<file path="src/rtl/pic_priority_sequencer_pkg.sv">
// Shared types and helpers for the PIC priority sequencer: FSM states,
// level width and rotate-relative priority arithmetic.
package pic_pkg;

  localparam int NUM_LEVELS = 8;

  typedef logic [2:0] level_t;

  typedef enum logic [2:0] {
    ST_IDLE,
    ST_PEND,
    ST_ACK1,
    ST_WAIT2,
    ST_ACK2
  } state_t;

  // Rank 0 is the highest priority: the level just after lowest_ptr.
  function automatic level_t prio_rank(level_t level, level_t ptr);
    return level - ptr - 3'd1;
  endfunction

  function automatic logic [NUM_LEVELS-1:0] level_onehot(level_t level);
    logic [NUM_LEVELS-1:0] oh;
    oh        = '0;
    oh[level] = 1'b1;
    return oh;
  endfunction

endpackage

</file>
<file path="src/rtl/pic_priority_sequencer_if.sv">
// Bus between the IRR/command logic (master) and the priority sequencer
// (slave), including the CPU-side INT/INTA/vector signals.
interface pic_priority_sequencer_if;
  import pic_pkg::*;

  logic [NUM_LEVELS-1:0] irr;
  logic                  inta_n;
  logic [4:0]            vector_base;
  logic                  aeoi_en;
  logic                  rotate_en;
  logic                  eoi_valid;
  logic                  eoi_specific;
  level_t                eoi_level;

  logic                  int_out;
  logic [NUM_LEVELS-1:0] isr;
  logic [NUM_LEVELS-1:0] clr_irr;
  logic [7:0]            vector;
  logic                  vector_valid;
  level_t                lowest_ptr;

  modport master (
    output irr, inta_n, vector_base, aeoi_en, rotate_en,
           eoi_valid, eoi_specific, eoi_level,
    input  int_out, isr, clr_irr, vector, vector_valid, lowest_ptr
  );

  modport slave (
    input  irr, inta_n, vector_base, aeoi_en, rotate_en,
           eoi_valid, eoi_specific, eoi_level,
    output int_out, isr, clr_irr, vector, vector_valid, lowest_ptr
  );

endinterface

</file>
<file path="src/rtl/pic_priority_sequencer_resolver.sv">
// Combinational priority resolver: returns the highest-priority set bit of
// a mask, where priority starts just above lowest_ptr and wraps around.
module pic_priority_resolver
  import pic_pkg::*;
(
  input  logic [NUM_LEVELS-1:0] mask,
  input  level_t                lowest_ptr,
  output logic                  found,
  output level_t                level
);

  level_t cand;

  // Scan from lowest to highest priority so the highest set bit wins last.
  always_comb begin
    found = 1'b0;
    level = lowest_ptr;
    cand  = '0;
    for (int k = NUM_LEVELS - 1; k >= 0; k--) begin
      cand = lowest_ptr + 3'd1 + level_t'(k);
      if (mask[cand]) begin
        found = 1'b1;
        level = cand;
      end
    end
  end

endmodule

</file>
<file path="src/rtl/pic_priority_sequencer.sv">
// 8-level PIC interrupt sequencer: priority resolution against the ISR,
// two-pulse INTA handshake, vector output and EOI/AEOI retirement.
module pic_priority_sequencer
  import pic_pkg::*;
#(
  parameter level_t SPURIOUS_LEVEL   = 3'd7,
  parameter level_t ROTATE_RESET_PTR = 3'd7
) (
  input  logic                     clk,
  input  logic                     reset,
  pic_priority_sequencer_if.slave  bus
);

  state_t                state_q, state_d;
  level_t                level_q, level_d;
  logic                  spurious_q, spurious_d;
  logic                  prev_inta_q;
  logic [NUM_LEVELS-1:0] isr_q, isr_d;
  logic [NUM_LEVELS-1:0] clr_irr_q, clr_irr_d;
  logic [7:0]            vector_q, vector_d;
  logic                  vector_valid_q, vector_valid_d;
  level_t                lowest_ptr_q, lowest_ptr_d;

  level_t                eff_ptr;
  logic                  irr_found, isr_found;
  level_t                irr_level, isr_level;
  logic                  req_valid;
  logic                  inta_fall, inta_rise;

  logic [NUM_LEVELS-1:0] isr_clr, isr_set;
  logic                  eoi_rot, aeoi_rot;
  level_t                eoi_rot_level;

  // Fixed mode behaves as if IR7 were the lowest-priority level.
  assign eff_ptr = bus.rotate_en ? lowest_ptr_q : 3'd7;

  pic_priority_resolver u_irr_res (
    .mask       (bus.irr),
    .lowest_ptr (eff_ptr),
    .found      (irr_found),
    .level      (irr_level)
  );

  pic_priority_resolver u_isr_res (
    .mask       (isr_q),
    .lowest_ptr (eff_ptr),
    .found      (isr_found),
    .level      (isr_level)
  );

  assign req_valid = irr_found &&
                     (!isr_found ||
                      (prio_rank(irr_level, eff_ptr) < prio_rank(isr_level, eff_ptr)));

  assign inta_fall = prev_inta_q & ~bus.inta_n;
  assign inta_rise = ~prev_inta_q & bus.inta_n;

  always_comb begin
    state_d        = state_q;
    level_d        = level_q;
    spurious_d     = spurious_q;
    vector_d       = vector_q;
    vector_valid_d = vector_valid_q;
    clr_irr_d      = '0;
    lowest_ptr_d   = lowest_ptr_q;
    isr_clr        = '0;
    isr_set        = '0;
    eoi_rot        = 1'b0;
    eoi_rot_level  = '0;
    aeoi_rot       = 1'b0;

    if (bus.eoi_valid) begin
      if (bus.eoi_specific) begin
        isr_clr       = level_onehot(bus.eoi_level);
        eoi_rot       = bus.rotate_en;
        eoi_rot_level = bus.eoi_level;
      end else if (isr_found) begin
        isr_clr       = level_onehot(isr_level);
        eoi_rot       = bus.rotate_en;
        eoi_rot_level = isr_level;
      end
    end

    case (state_q)
      ST_IDLE: begin
        if (req_valid) state_d = ST_PEND;
      end
      ST_PEND: begin
        if (inta_fall) begin
          if (req_valid) begin
            level_d    = irr_level;
            spurious_d = 1'b0;
            isr_set    = level_onehot(irr_level);
            clr_irr_d  = level_onehot(irr_level);
          end else begin
            level_d    = SPURIOUS_LEVEL;
            spurious_d = 1'b1;
          end
          state_d = ST_ACK1;
        end else if (!req_valid) begin
          state_d = ST_IDLE;
        end
      end
      ST_ACK1: begin
        if (inta_rise) state_d = ST_WAIT2;
      end
      ST_WAIT2: begin
        if (inta_fall) begin
          vector_d       = {bus.vector_base, level_q};
          vector_valid_d = 1'b1;
          state_d        = ST_ACK2;
        end
      end
      ST_ACK2: begin
        if (inta_rise) begin
          vector_valid_d = 1'b0;
          state_d        = ST_IDLE;
          if (bus.aeoi_en && !spurious_q) begin
            isr_clr  = isr_clr | level_onehot(level_q);
            aeoi_rot = bus.rotate_en;
          end
        end
      end
      default: state_d = ST_IDLE;
    endcase

    // Clears land before the set, so a same-cycle set of that bit survives.
    isr_d = (isr_q & ~isr_clr) | isr_set;

    if (eoi_rot)       lowest_ptr_d = eoi_rot_level;
    else if (aeoi_rot) lowest_ptr_d = level_q;
  end

  always_ff @(posedge clk or posedge reset) begin
    if (reset) begin
      state_q        <= ST_IDLE;
      level_q        <= '0;
      spurious_q     <= 1'b0;
      prev_inta_q    <= 1'b1;
      isr_q          <= '0;
      clr_irr_q      <= '0;
      vector_q       <= '0;
      vector_valid_q <= 1'b0;
      lowest_ptr_q   <= ROTATE_RESET_PTR;
    end else begin
      state_q        <= state_d;
      level_q        <= level_d;
      spurious_q     <= spurious_d;
      prev_inta_q    <= bus.inta_n;
      isr_q          <= isr_d;
      clr_irr_q      <= clr_irr_d;
      vector_q       <= vector_d;
      vector_valid_q <= vector_valid_d;
      lowest_ptr_q   <= lowest_ptr_d;
    end
  end

  assign bus.int_out      = (state_q == ST_PEND);
  assign bus.isr          = isr_q;
  assign bus.clr_irr      = clr_irr_q;
  assign bus.vector       = vector_q;
  assign bus.vector_valid = vector_valid_q;
  assign bus.lowest_ptr   = lowest_ptr_q;

endmodule
</file>
<file path="src/flat_wrapper.sv">
// flat-port wrapper written by rule: the top's interface ports become plain ports
module pic_priority_sequencer_flat import pic_pkg::*;
#(
  parameter level_t SPURIOUS_LEVEL   = 3'd7,
  parameter level_t ROTATE_RESET_PTR = 3'd7
)
  (clk, reset, bus_irr, bus_inta_n, bus_vector_base, bus_aeoi_en, bus_rotate_en, bus_eoi_valid, bus_eoi_specific, bus_eoi_level, bus_int_out, bus_isr, bus_clr_irr, bus_vector, bus_vector_valid, bus_lowest_ptr);
  pic_priority_sequencer_if bus_i ();
  input  logic clk;
  input  logic reset;
  input wire logic [$bits(bus_i.irr)-1:0] bus_irr;
  input wire logic [$bits(bus_i.inta_n)-1:0] bus_inta_n;
  input wire logic [$bits(bus_i.vector_base)-1:0] bus_vector_base;
  input wire logic [$bits(bus_i.aeoi_en)-1:0] bus_aeoi_en;
  input wire logic [$bits(bus_i.rotate_en)-1:0] bus_rotate_en;
  input wire logic [$bits(bus_i.eoi_valid)-1:0] bus_eoi_valid;
  input wire logic [$bits(bus_i.eoi_specific)-1:0] bus_eoi_specific;
  input wire logic [$bits(bus_i.eoi_level)-1:0] bus_eoi_level;
  output wire logic [$bits(bus_i.int_out)-1:0] bus_int_out;
  output wire logic [$bits(bus_i.isr)-1:0] bus_isr;
  output wire logic [$bits(bus_i.clr_irr)-1:0] bus_clr_irr;
  output wire logic [$bits(bus_i.vector)-1:0] bus_vector;
  output wire logic [$bits(bus_i.vector_valid)-1:0] bus_vector_valid;
  output wire logic [$bits(bus_i.lowest_ptr)-1:0] bus_lowest_ptr;
  assign bus_i.irr = bus_irr;
  assign bus_i.inta_n = bus_inta_n;
  assign bus_i.vector_base = bus_vector_base;
  assign bus_i.aeoi_en = bus_aeoi_en;
  assign bus_i.rotate_en = bus_rotate_en;
  assign bus_i.eoi_valid = bus_eoi_valid;
  assign bus_i.eoi_specific = bus_eoi_specific;
  assign bus_i.eoi_level = bus_eoi_level;
  assign bus_int_out = bus_i.int_out;
  assign bus_isr = bus_i.isr;
  assign bus_clr_irr = bus_i.clr_irr;
  assign bus_vector = bus_i.vector;
  assign bus_vector_valid = bus_i.vector_valid;
  assign bus_lowest_ptr = bus_i.lowest_ptr;
  pic_priority_sequencer #(.SPURIOUS_LEVEL(SPURIOUS_LEVEL), .ROTATE_RESET_PTR(ROTATE_RESET_PTR)) u_core (.clk(clk), .reset(reset), .bus(bus_i));
endmodule
</file>
<file path="config.mk">
export PLATFORM = asap7
export DESIGN_NAME = pic_priority_sequencer_flat
export DESIGN_NICKNAME = d
export VERILOG_FILES = /design/src/rtl/pic_priority_sequencer_pkg.sv /design/src/rtl/pic_priority_sequencer_if.sv /design/src/rtl/pic_priority_sequencer_resolver.sv /design/src/rtl/pic_priority_sequencer.sv /design/src/flat_wrapper.sv
export SDC_FILE = /design/constraint.sdc
export NUM_CORES = 1
export LEC_CHECK = 0
export ABC_CLOCK_PERIOD_IN_PS = 610
export BUFFER_PORTS_ARGS = -buffer_cell BUFx2_ASAP7_75t_R
export CORE_ASPECT_RATIO = 1.1
export CORE_MARGIN = 2
export CORE_UTILIZATION = 55
export CORNER = BC
export CTS_BUF_LIST = BUFx2_ASAP7_75t_R BUFx4_ASAP7_75t_R BUFx8_ASAP7_75t_R
export CTS_CLUSTER_DIAMETER = 20
export CTS_CLUSTER_SIZE = 30
export DETAILED_ROUTE_END_ITERATION = 12
export PLACE_DENSITY_LB_ADDON = 0.1
export SETUP_SLACK_MARGIN = 40.0
export SLEW_MARGIN = 25
export SYNTH_ARGS = -nofsm -noshare
export SYNTH_HDL_FRONTEND = slang
export SYNTH_SLANG_ARGS = --single-unit
</file>
<file path="constraint.sdc">
# times in ps, capacitances in fF
create_clock -name clk -period 610 [get_ports clk]
set_input_delay 30.5 -clock clk [delete_from_list [all_inputs] [get_ports clk]]
set_output_delay 30.5 -clock clk [all_outputs]
set_load 2 [all_outputs]
</file>
==> results by group, run 1 <==
Run status
  – Outcome: complete, no violations

Floorplan
  – Die footprint: 204 um2
  – Initial Util: a little under three fifths
  – Num rows: 39
  – Boundary pin count: 52
  – Die Y: between 10 and 15 um
  – Chip width: roughly 14 um
  – Core ar.: about 100 um2

STA
  – Max Slew Vio Count: 0
  – Worst-Margin Slew: 115 ps
  – Post-Route Skew: around 4 ps
  – Minimum clock period: around 480 ps
  – Period utilization: between 70% and 80%
  – Setup TNS: 0 ps
  – Max transition margin: 63.9%
  – Final Setup Violations: 0
  – Worst setup margin: 130 ps
  – Hold Fails Final Rpt: 0
  – Peak Freq: approximately 2100 MHz
  – RSZ-0062 raised after global routing: false
  – Hold_ws: 4.13 ps

Pwr
  – Peak supply drop: about 5400 uV
  – Pwr Total: approximately 1.1 mW
  – Pleak: roughly 34 nW
  – Power density over cell area: roughly 18000 nW/um2

Clock network
  – Clock latency on the worst-skew pair: 39 ps
  – CTS Buf Count: 5
  – Clk sink count: 36
  – Clock transition at path regs: 22 ps
  – Post-CTS setup buffers: 0
  – Max Root-Sink Buffers: 2
  – Root buffer cell: BUFx2
  – H-Tree Depth: 2
  – TritonCTS clock tree: built

Finish
  – Layout filler cell count: ~630
  – Most common cell after layout, fill and taps aside: BUFx2
  – Fin nets: between 500 and 600
  – Non-Filler Instances: ~620
  – ANT cells: 0
  – Share of post-route cells with drive strength above 1: between 30% and 40%
  – Most frequent cells in the layout: BUFx2, INVx1, AO21x1, NAND2x1
  – Post-layout util: 62.5%
  – Layout Area Growth over Synthesis: 10.0%
  – Design Area, Final: around 64 um2

Synth
  – Netlist cell types: 48
  – Mapped Cells: ~480
  – Post-Syn Area per Cell: ~0.12 um2
  – Sequential-to-total area share from yosys stat: a little under a quarter
  – Seq cells post-synth: 36
  – Synth Cell Area: around 58 um2
  – Yosys warning total: 1

Setup path
  – Critical path arrival: between 500 and 600 ps
  – CP Launch Type: register
  – Reg-to-reg startpoint: u_core.bus.lowest_ptr[1]
  – Worst Setup End Kind: register
  – CP max FO: 20
  – WS Path Type: reg2reg
  – Crit. Startpoint: u_core.bus.lowest_ptr[1]
  – Critical path data required time: between 600 and 700 ps

Min path
  – Hold Crit Class: in2reg
  – Hold_sp: bus_vector_base[3]

Detailed routing
  – Via density: around 7.9
  – DR WL M4: between 100 and 150 um
  – Routed vias: between 4000 and 5000
  – ANT nets after route: 0
  – DR DRC count: 0
  – M3 wire len: approximately 740 um
  – Drt first pass iters: 4
  – Wire per inst: around 2.2 um
  – Final wirelength: 1390 um
  – DRT M2 WL: roughly 450 um
  – Iter 0 DRT Violations: approximately 260

GRT
  – GRT Overall Usage: 8.06%
  – Largest net degree at the start of global routing: 39
  – Grt total ovfl: 0
  – Vias in the first global route: about 4400
  – Global-route wire length before repair: approximately 2200 um

Place
  – Post-DP HPWL: 1090 um
  – Pre-CTS setup slack: 136 ps
  – Cells after DPL: a little over 600
  – RD Place Congestion: between 0.6 and 0.7
  – PortBufs: slightly above 50
  – DP Area: about 63 um2

Flow run
  – Max-cap violations: 0
==> cell usage after synthesis (all sizes together) <==
master	number	area (um2)
AO22	4	0.525
NOR2	18	1.63
XOR2	3	0.496
AND5	3	0.350
TIEHI	1	0.0437
AO32	15	1.75
AOI21	22	2.57
OR4	11	1.12
OR3	9	0.787
OAI21	8	0.933
OAI22	2	0.292
AND2	24	2.22
NAND3	1	0.160
AO33	3	0.437
AOI221	1	0.204
NOR3	4	0.642
XNOR2	10	1.63
BUF	30	2.89
AO211	6	1.40
AND4	8	0.816
AO21	44	3.89
OR5	1	0.117
AOI211	5	0.875
OA22	1	0.146
AO222	1	0.175
NAND2	37	3.24
OR2	8	0.700
AND3	36	3.25
OA33	1	0.146
AOI22	9	1.31
MAJ	1	0.131
INV	52	2.35
OA211	23	2.68
OA21	19	1.94
AO221	18	2.64
DFFASRHQN	36	13.6
==> kinds of logic (layout without fill, tap and decap cells) <==
logic type,count (synthesis),in the layout,share of synthesized area [%]
other,1,36,0.0752
xor gates and xnor gates,13,13,3.66
AOI/OAI and AO/OA,182,182,37.7
and+or+nand+nor,160,160,25.9
adders and majority gates,1,1,0.226
buffers and inverters,82,117,9.00
DFF,36,36,23.5
==> flip-flops by register name, summed over array words and instances (netlist names) <==
| name | flops |
|---|---|
| u_core.bus.vector | 8 |
| u_core.bus.vector_valid | 1 |
| u_core.prev_inta_q | 1 |
| u_core.bus.isr | 8 |
| u_core.spurious_q | 1 |
| u_core.level_q | 3 |
| u_core.state_q | 3 |
| u_core.bus.clr_irr | 8 |
| u_core.bus.lowest_ptr | 3 |
==> worst max-delay path, stage by stage (launching register included) <==
cell	delay, ps
DFFASRHQNx1	86
AND2x2	32
XNOR2x1	34
NAND2x1	41
AO221x1	40
NAND2x1	10
OA211x2	31
OAI21x1	22
XNOR2x2	31
XOR2x1	19
MAJx2	25
AOI21x1	51
AND3x2	36
==> cell type report <==
class                      count  area [um2]  area share, %
clock buffer                   8       0.685           1.07
timing repair buffer          57        4.21           6.59
tap                           78        2.27           3.56
tie                           36        1.57           2.46
multi-input combinational    356        39.2           61.3
inverter                      52        2.35           3.67
sequential                    36        13.6           21.3
==> power by group <==
part | switching [mW] | internal [mW]
registers | 0.0460 | 0.120
logic | 0.514 | 0.403
clock network | 0.0282 | 0.0225
==> metal layers <==
metal	GRT usage, %	vias to the layer above
M1	-	1854
M2	16.2	2647
M3	18.1	361
M4	2.16	59
M5	2.41	2
M6	0	0
M7	0	-
==> repair_timing <==
item,CTS,global route
hold endpoints to repair,1,1
hold buffers,1,1
gates resized for setup,0,0
setup endpoints to repair,0,0
==> final timing paths <==
kind                                            endpoint  cells past startpoint  slack [ps]
max in group asynchronous       u_core.bus.lowest_ptr[1]                      3         545
worst max-delay path               u_core.bus.clr_irr[3]                     12         130
min in group asynchronous              u_core.bus.isr[0]                      3          13
worst min register to register         u_core.level_q[1]                      1          45
worst min-delay path                u_core.bus.vector[6]                      2           4
worst max register to register     u_core.bus.clr_irr[3]                     12         130
No activity file was read; power rests on OpenSTA's default activity.
==> run 2: changes to the inputs <==
--- a/config.mk
+++ b/config.mk
@@ -5,7 +5,8 @@
 export SDC_FILE = /design/constraint.sdc
 export NUM_CORES = 1
 export LEC_CHECK = 0
-export ABC_CLOCK_PERIOD_IN_PS = 610
+export ABC_AREA = 1
+export ABC_CLOCK_PERIOD_IN_PS = 500
 export BUFFER_PORTS_ARGS = -buffer_cell BUFx2_ASAP7_75t_R
 export CORE_ASPECT_RATIO = 1.1
 export CORE_MARGIN = 2
==> constraint.sdc (replaced) <==
# times in ps, capacitances in fF
create_clock -name clk -period 500 [get_ports clk]
set_input_delay 25 -clock clk [delete_from_list [all_inputs] [get_ports clk]]
set_output_delay 25 -clock clk [all_outputs]
set_load 2 [all_outputs]
==> run 2 against run 1 <==
Global-route usage is 0.52 points lower. Clock-buffer cell count down 2. First-iteration DRC count fell by 64%. Wire length down 10%.
==> results by group, run 2 <==
Run status
  – Outcome: complete, no violations

Synth
  – Sequential-to-total area share from yosys stat: a little under a quarter
  – Synth Cell Area: between 50 and 60 um2
  – Netlist cell types: 33
  – Post-Syn Area per Cell: around 0.11 um2
  – Synth async-reset ratio: 100%
  – Post-synth top cells: INVx1, NOR2x1, AOI21x1, NAND2x1, OAI21x1
  – Post-synth top area share: 23.7%
  – Mapped Cells: a little over 500
  – Post-synth top area cell: DFFASRHQNx1
  – Yosys warning total: 1
  – Commonest register cell after synthesis: DFFASRHQNx1
  – Synth area leaders: DFFASRHQNx1, NOR2x1, AOI21x1
  – Cell with the most instances after synthesis: INVx1
  – Seq cells post-synth: 36

Setup path
  – Reg-to-reg startpoint: u_core.bus.lowest_ptr[0]
  – WS Path Type: reg2reg
  – Worst Setup End Kind: register
  – R2R depth: 21
  – RR Endpoint: u_core.state_q[1]
  – WP buf/inv: 3
  – Critical path data required time: approximately 530 ps
  – CP Launch Type: register
  – Slowest-stage cell, CP: DFFASRHQNx1
  – CP max FO: 13
  – Critical path arrival: roughly 470 ps
  – Max incr delay on CP: 63 ps
  – Crit. Startpoint: u_core.bus.lowest_ptr[0]
  – Top delay family on crit path: simple AND/OR/NAND/NOR gates
  – Worst path cell trace: NAND2x2 > BUFx3 > NOR2x1 > NOR2x1 > NAND2x1 > AOI21x1 > NOR2x1 > AO21x1 > OAI21x1 > AOI21x1 > OAI21x1 > NAND2x1 > INVx1 > OAI21x1 > NAND2x1 > AOI21x1 > AOI21x1 > BUFx3 > AND2x2 > OAI21x1 > NAND2x1
  – Reg2Reg Setup Slack: approximately 62 ps

GRT
  – Global-route wire length before repair: around 2000 um
  – Vias in the first global route: between 4000 and 5000
  – Grt total ovfl: 0
  – Largest net degree at the start of global routing: 37
  – GRT Overall Usage: 7.54%

Floorplan
  – Die footprint: approximately 200 um2
  – Die Y: about 15 um
  – Chip width: roughly 14 um
  – Core ar.: 102 um2
  – Num rows: 39
  – Initial Util: between 50% and 60%
  – Boundary pin count: 52

STA
  – RSZ-0062 raised after global routing: false
  – Hold Fails Final Rpt: 0
  – Final Setup Violations: 0
  – Max transition margin: between 60% and 70%
  – Period utilization: between 80 and 90%
  – Post-Route Skew: just over 5 ps
  – Peak Freq: about 2300 MHz
  – Minimum clock period: about 440 ps
  – Setup TNS: 0 ps
  – Max Slew Vio Count: 0
  – Worst-Margin Slew: around 110 ps

Clock network
  – CTS Buf Count: 5
  – CTS resizes: 0
  – TritonCTS clock tree: built
  – Clock transition at path regs: between 20 and 30 ps
  – H-Tree Depth: 2
  – Max Root-Sink Buffers: 2
  – Clock latency on the worst-skew pair: 41 ps
  – Root buffer cell: BUFx2
  – Clk sink count: 36

Flow run
  – Max-cap violations: 0

Finish
  – Fin nets: roughly 630
  – Most common cell after layout, fill and taps aside: INVx1
  – Layout Area Growth over Synthesis: 15.4%
  – Area taken by multi-input logic gates: ~39 um2
  – Share of post-route cells with drive strength above 1: about a quarter
  – Reg area: 13.6 um2
  – ANT cells: 0
  – Layout filler cell count: around 620
  – Most frequent cells in the layout: INVx1, NOR2x1, BUFx2, AOI21x1, NAND2x1

Detailed routing
  – ANT nets after route: 0
  – M3 wire len: roughly 650 um
  – Via density: 6.51
  – Final wirelength: roughly 1200 um
  – Routed vias: ~4500
  – Drt first pass iters: 4
  – Top sig layer: M5
  – DR DRC count: 0
  – Wire per inst: between 1.5 and 2 um
  – Iter 0 DRT Violations: 92
  – DRT M2 WL: 453 um
  – DR WL M4: about 110 um

Min path
  – Hold EP: u_core.bus.vector[6]
  – Hold_sp: bus_vector_base[3]
  – Hold Crit Class: in2reg
  – Hold Path Stages: 3

Place
  – Post-DP HPWL: ~1100 um
  – PortBufs: about 50
  – RD Place Congestion: about 0.64
## run 2: final cells by class
class | count | area share (%)
tie cells | 36 | 2.37
flip-flops and latches | 36 | 20.5
inverters | 87 | 5.96
well taps | 78 | 3.42
clock buffers | 6 | 0.811
repair buffers | 72 | 8.37
multi-input cells | 372 | 58.3
clock inverters | 2 | 0.241
## run 2: kinds of logic (layout without fill, tap and decap cells)
kind of cell           Yosys count  after routing  share of synthesized area (%)
buffers and inverters          101            167                           8.98
AND/OR/NAND/NOR                208            208                           34.9
other                            1             36                         0.0759
XOR/XNOR                        14             14                           3.92
AO/OA/AOI/OAI                  150            150                           28.4
flip-flops                      36             36                           23.7
## run 2: layer usage
metal	GRT usage, %	vias up
M1	-	1812
M4	2.53	25
M3	16.8	215
M5	1.41	0
M7	0	-
M6	0	0
M2	15.6	2435
## run 2: stage by stage
| stage | setup slack, ps | util, % | cell area, um2 | hold slack [ps] | instances |
|---|---|---|---|---|---|
| after floorplan | 105 | - | 59.2 | 15.0 | 545 |
| after global placement | 47.9 | 63.2 | 64.4 | 28.3 | 664 |
| after global routing | 45.3 | 65.3 | 66.5 | 3.00 | 689 |
| final | 62.3 | 65.3 | 66.5 | 6.07 | 689 |
| after detailed placement | 40.0 | 63.2 | 64.4 | 28.5 | 664 |
| after CTS | 49.2 | 64.4 | 65.6 | 4.71 | 679 |
## run 2: how the worst max path moves through the flow
| stage | slack [ps] | cells after the start | end |
|---|---|---|---|
| 5_1_grt | 45 | 21 | u_core.state_q[1] |
| 3_3_place_gp | 48 | 19 | u_core.bus.isr[2] |
| 3_5_place_dp | 40 | 19 | u_core.bus.isr[2] |
| 4_1_cts | 49 | 18 | u_core.bus.isr[2] |
| 2_1_floorplan | 105 | 20 | u_core.bus.isr[6] |
| 6_report | 62 | 21 | u_core.state_q[1] |
## run 2: worst reg2reg max path, stage delays in order, from the launching register on
cell         delay, ps
DFFASRHQNx1         63
NAND2x2             25
BUFx3               32
NOR2x1              14
NOR2x1              15
NAND2x1             17
AOI21x1             19
NOR2x1              20
AO21x1              21
OAI21x1             10
AOI21x1              9
OAI21x1             10
NAND2x1             23
INVx1               23
OAI21x1             12
NAND2x1             14
AOI21x1             10
AOI21x1             30
BUFx3               23
AND2x2              17
OAI21x1              8
NAND2x1             12
## run 2: what timing repair did
item                       4_1_cts  5_1_grt
setup buffers                    0       10
hold buffers                     7        0
hold endpoints to repair         6        0
setup endpoints to repair        0        9
Power of run 2 is not shown: default switching activity piles up to over one toggle a cycle in this logic, so the estimate is an artifact.
==> run 3: changes to the inputs <==
--- a/config.mk
+++ b/config.mk
@@ -17,6 +17,7 @@
 export CTS_CLUSTER_SIZE = 30
 export DETAILED_ROUTE_END_ITERATION = 12
 export PLACE_DENSITY_LB_ADDON = 0.1
+export RECOVER_POWER = 100
 export SETUP_SLACK_MARGIN = 40.0
 export SLEW_MARGIN = 25
 export SYNTH_ARGS = -nofsm -noshare
==> run 3 against run 2 <==
Sequential share of layout area grew 0.099 points. First-iteration DRC count grew 18%. Hold slack gained 0.089 ps. Utilization shrank 0.32 points. Sequential cell count is the same. Critical path type unchanged. Critical endpoint is now u_core.bus.isr[0].
==> results by group, run 3 (same netlist as run 2, synthesis figures left out) <==
STA
  – Peak Freq: 2180 MHz
  – Minimum clock period: 459 ps
  – Period utilization: 91.8%
  – Post-Route Skew: around 5.1 ps
  – Hold_ws: 6.16 ps
  – Setup TNS: 0 ps
  – Worst setup margin: slightly above 40 ps
  – Max transition margin: a little over three fifths
  – RSZ-0062 raised after global routing: false
  – Final Setup Violations: 0
  – Max Slew Vio Count: 0
  – Hold Fails Final Rpt: 0
  – Worst-Margin Slew: ~120 ps

Finish
  – Fin nets: between 600 and 700
  – Share of post-route cells with drive strength above 1: 22.9%
  – Most frequent cells in the layout: INVx1, NOR2x1, BUFx2, NAND2x1, AOI21x1
  – Layout filler cell count: 623
  – Non-Filler Instances: between 600 and 700
  – Layout Area Growth over Synthesis: 14.8%
  – Most common cell after layout, fill and taps aside: INVx1
  – ANT cells: 0

Run status
  – Outcome: complete, no violations

Setup path
  – Worst Setup End Kind: register
  – CP max FO: 13
  – CP Launch Type: register
  – WS Path Type: reg2reg
  – Critical path data required time: between 500 and 600 ps
  – Critical path arrival: roughly 490 ps

Clock network
  – Clock transition at path regs: 28 ps
  – Max Root-Sink Buffers: 2
  – CTS Buf Count: 5
  – Clock latency on the worst-skew pair: about 41 ps
  – CTS resizes: 0
  – H-Tree Depth: 2
  – TritonCTS clock tree: built
  – Clk sink count: 36
  – Root buffer cell: BUFx2

Place
  – Post-DP HPWL: between 1000 and 1500 um
  – PortBufs: 51
  – Cells after DPL: between 600 and 700
  – RD Place Congestion: 0.636
  – Pre-CTS setup slack: 40.0 ps

Flow run
  – Max-cap violations: 0

Detailed routing
  – DR DRC count: 0
  – Final wirelength: between 1000 and 1500 um
  – DR WL M4: roughly 110 um
  – Routed vias: approximately 4500
  – Iter 0 DRT Violations: about 110
  – M3 wire len: 647 um
  – Wire per inst: roughly 1.8 um
  – Drt first pass iters: 6
  – Via density: 6.50
  – DRT M2 WL: about 450 um
  – ANT nets after route: 0

Floorplan
  – Chip width: roughly 14 um
  – Boundary pin count: between 50 and 60
  – Num rows: 39
  – Die footprint: 203 um2
  – Initial Util: 56.6%
  – Core ar.: 102 um2
  – Die Y: 14.7 um

GRT
  – Largest net degree at the start of global routing: 37
  – Grt total ovfl: 0
  – Vias in the first global route: between 4000 and 5000
  – GRT Overall Usage: 7.54%
  – Global-route wire length before repair: slightly above 2000 um

Min path
  – Hold Crit Class: in2reg
-- run 3: cell types whose count changed in the layout (fill, tap and decap cells not counted) --
cell	delta
BUFx3	-6
NAND2x1	+3
BUFx2	+6
NAND2x2	-3
NOR2x2	-1
NOR2x1	+1
-- run 3: final cells by class --
class | count | area (um2) | share of cell area, %
multi-input combinational | 372 | 38.5 | 58.2
sequential | 36 | 13.6 | 20.6
timing repair buffer | 72 | 5.48 | 8.28
inverter | 87 | 3.97 | 5.99
tap | 78 | 2.27 | 3.44
tie | 36 | 1.57 | 2.38
clock buffer | 6 | 0.539 | 0.815
clock inverter | 2 | 0.160 | 0.242
-- run 3: per-layer routing --
metal  part of all wire [%]  up-vias  track usage, %
M5                      2.9        0            1.41
M2                       36     2436            15.6
M7                        0        -               0
M3                       52      202            16.8
M1                        -     1812               -
M4                      8.8       28            2.53
M6                        0        0               0
-- run 3: metrics by stage --
| stage | instance area, um2 | util (%) |
|---|---|---|
| 2_1_floorplan | 59.2 | - |
| 3_3_place_gp | 64.4 | 63.2 |
| 3_5_place_dp | 64.4 | 63.2 |
| 4_1_cts | 65.6 | 64.4 |
| 5_1_grt | 66.2 | 65.0 |
| 6_report | 66.2 | 65.0 |
-- run 3: worst paths after layout --
check / slack [ps] / cells past startpoint / to / start
worst min-delay path: 6 / 3 / u_core.bus.vector[6] / bus_vector_base[3]
worst max-delay path: 41 / 21 / u_core.bus.isr[0] / u_core.bus.lowest_ptr[0]
worst min register to register: 42 / 1 / u_core.level_q[1] / u_core.level_q[1]
min in group asynchronous: 19 / 3 / u_core.bus.vector[0] / reset
max in group asynchronous: 426 / 3 / u_core.bus.lowest_ptr[0] / reset
worst max register to register: 41 / 21 / u_core.bus.isr[0] / u_core.bus.lowest_ptr[0]
-- run 3: worst max-delay path: stages (launching register included) --
cell         delay (ps)
DFFASRHQNx1          60
NAND2x1              31
BUFx2                42
NOR2x1               15
NOR2x1               16
NAND2x1              14
AOI21x1              19
NOR2x1               28
NAND2x2              12
NOR2x1               11
OAI21x1              18
NAND2x2              13
INVx1                10
OAI21x1              11
NOR2x1               15
OAI21x1              10
NAND2x1              17
AOI21x1               9
AOI21x1              24
NAND2x1              37
NOR2x2               13
AO21x2               14
-- run 3: repair_timing --
action	CTS	global route
hold buffers	7	0
setup endpoints to repair	0	9
setup buffers	0	10
endpoints found under the hold margin	6	0
Power of run 3 is left out for the same reason.
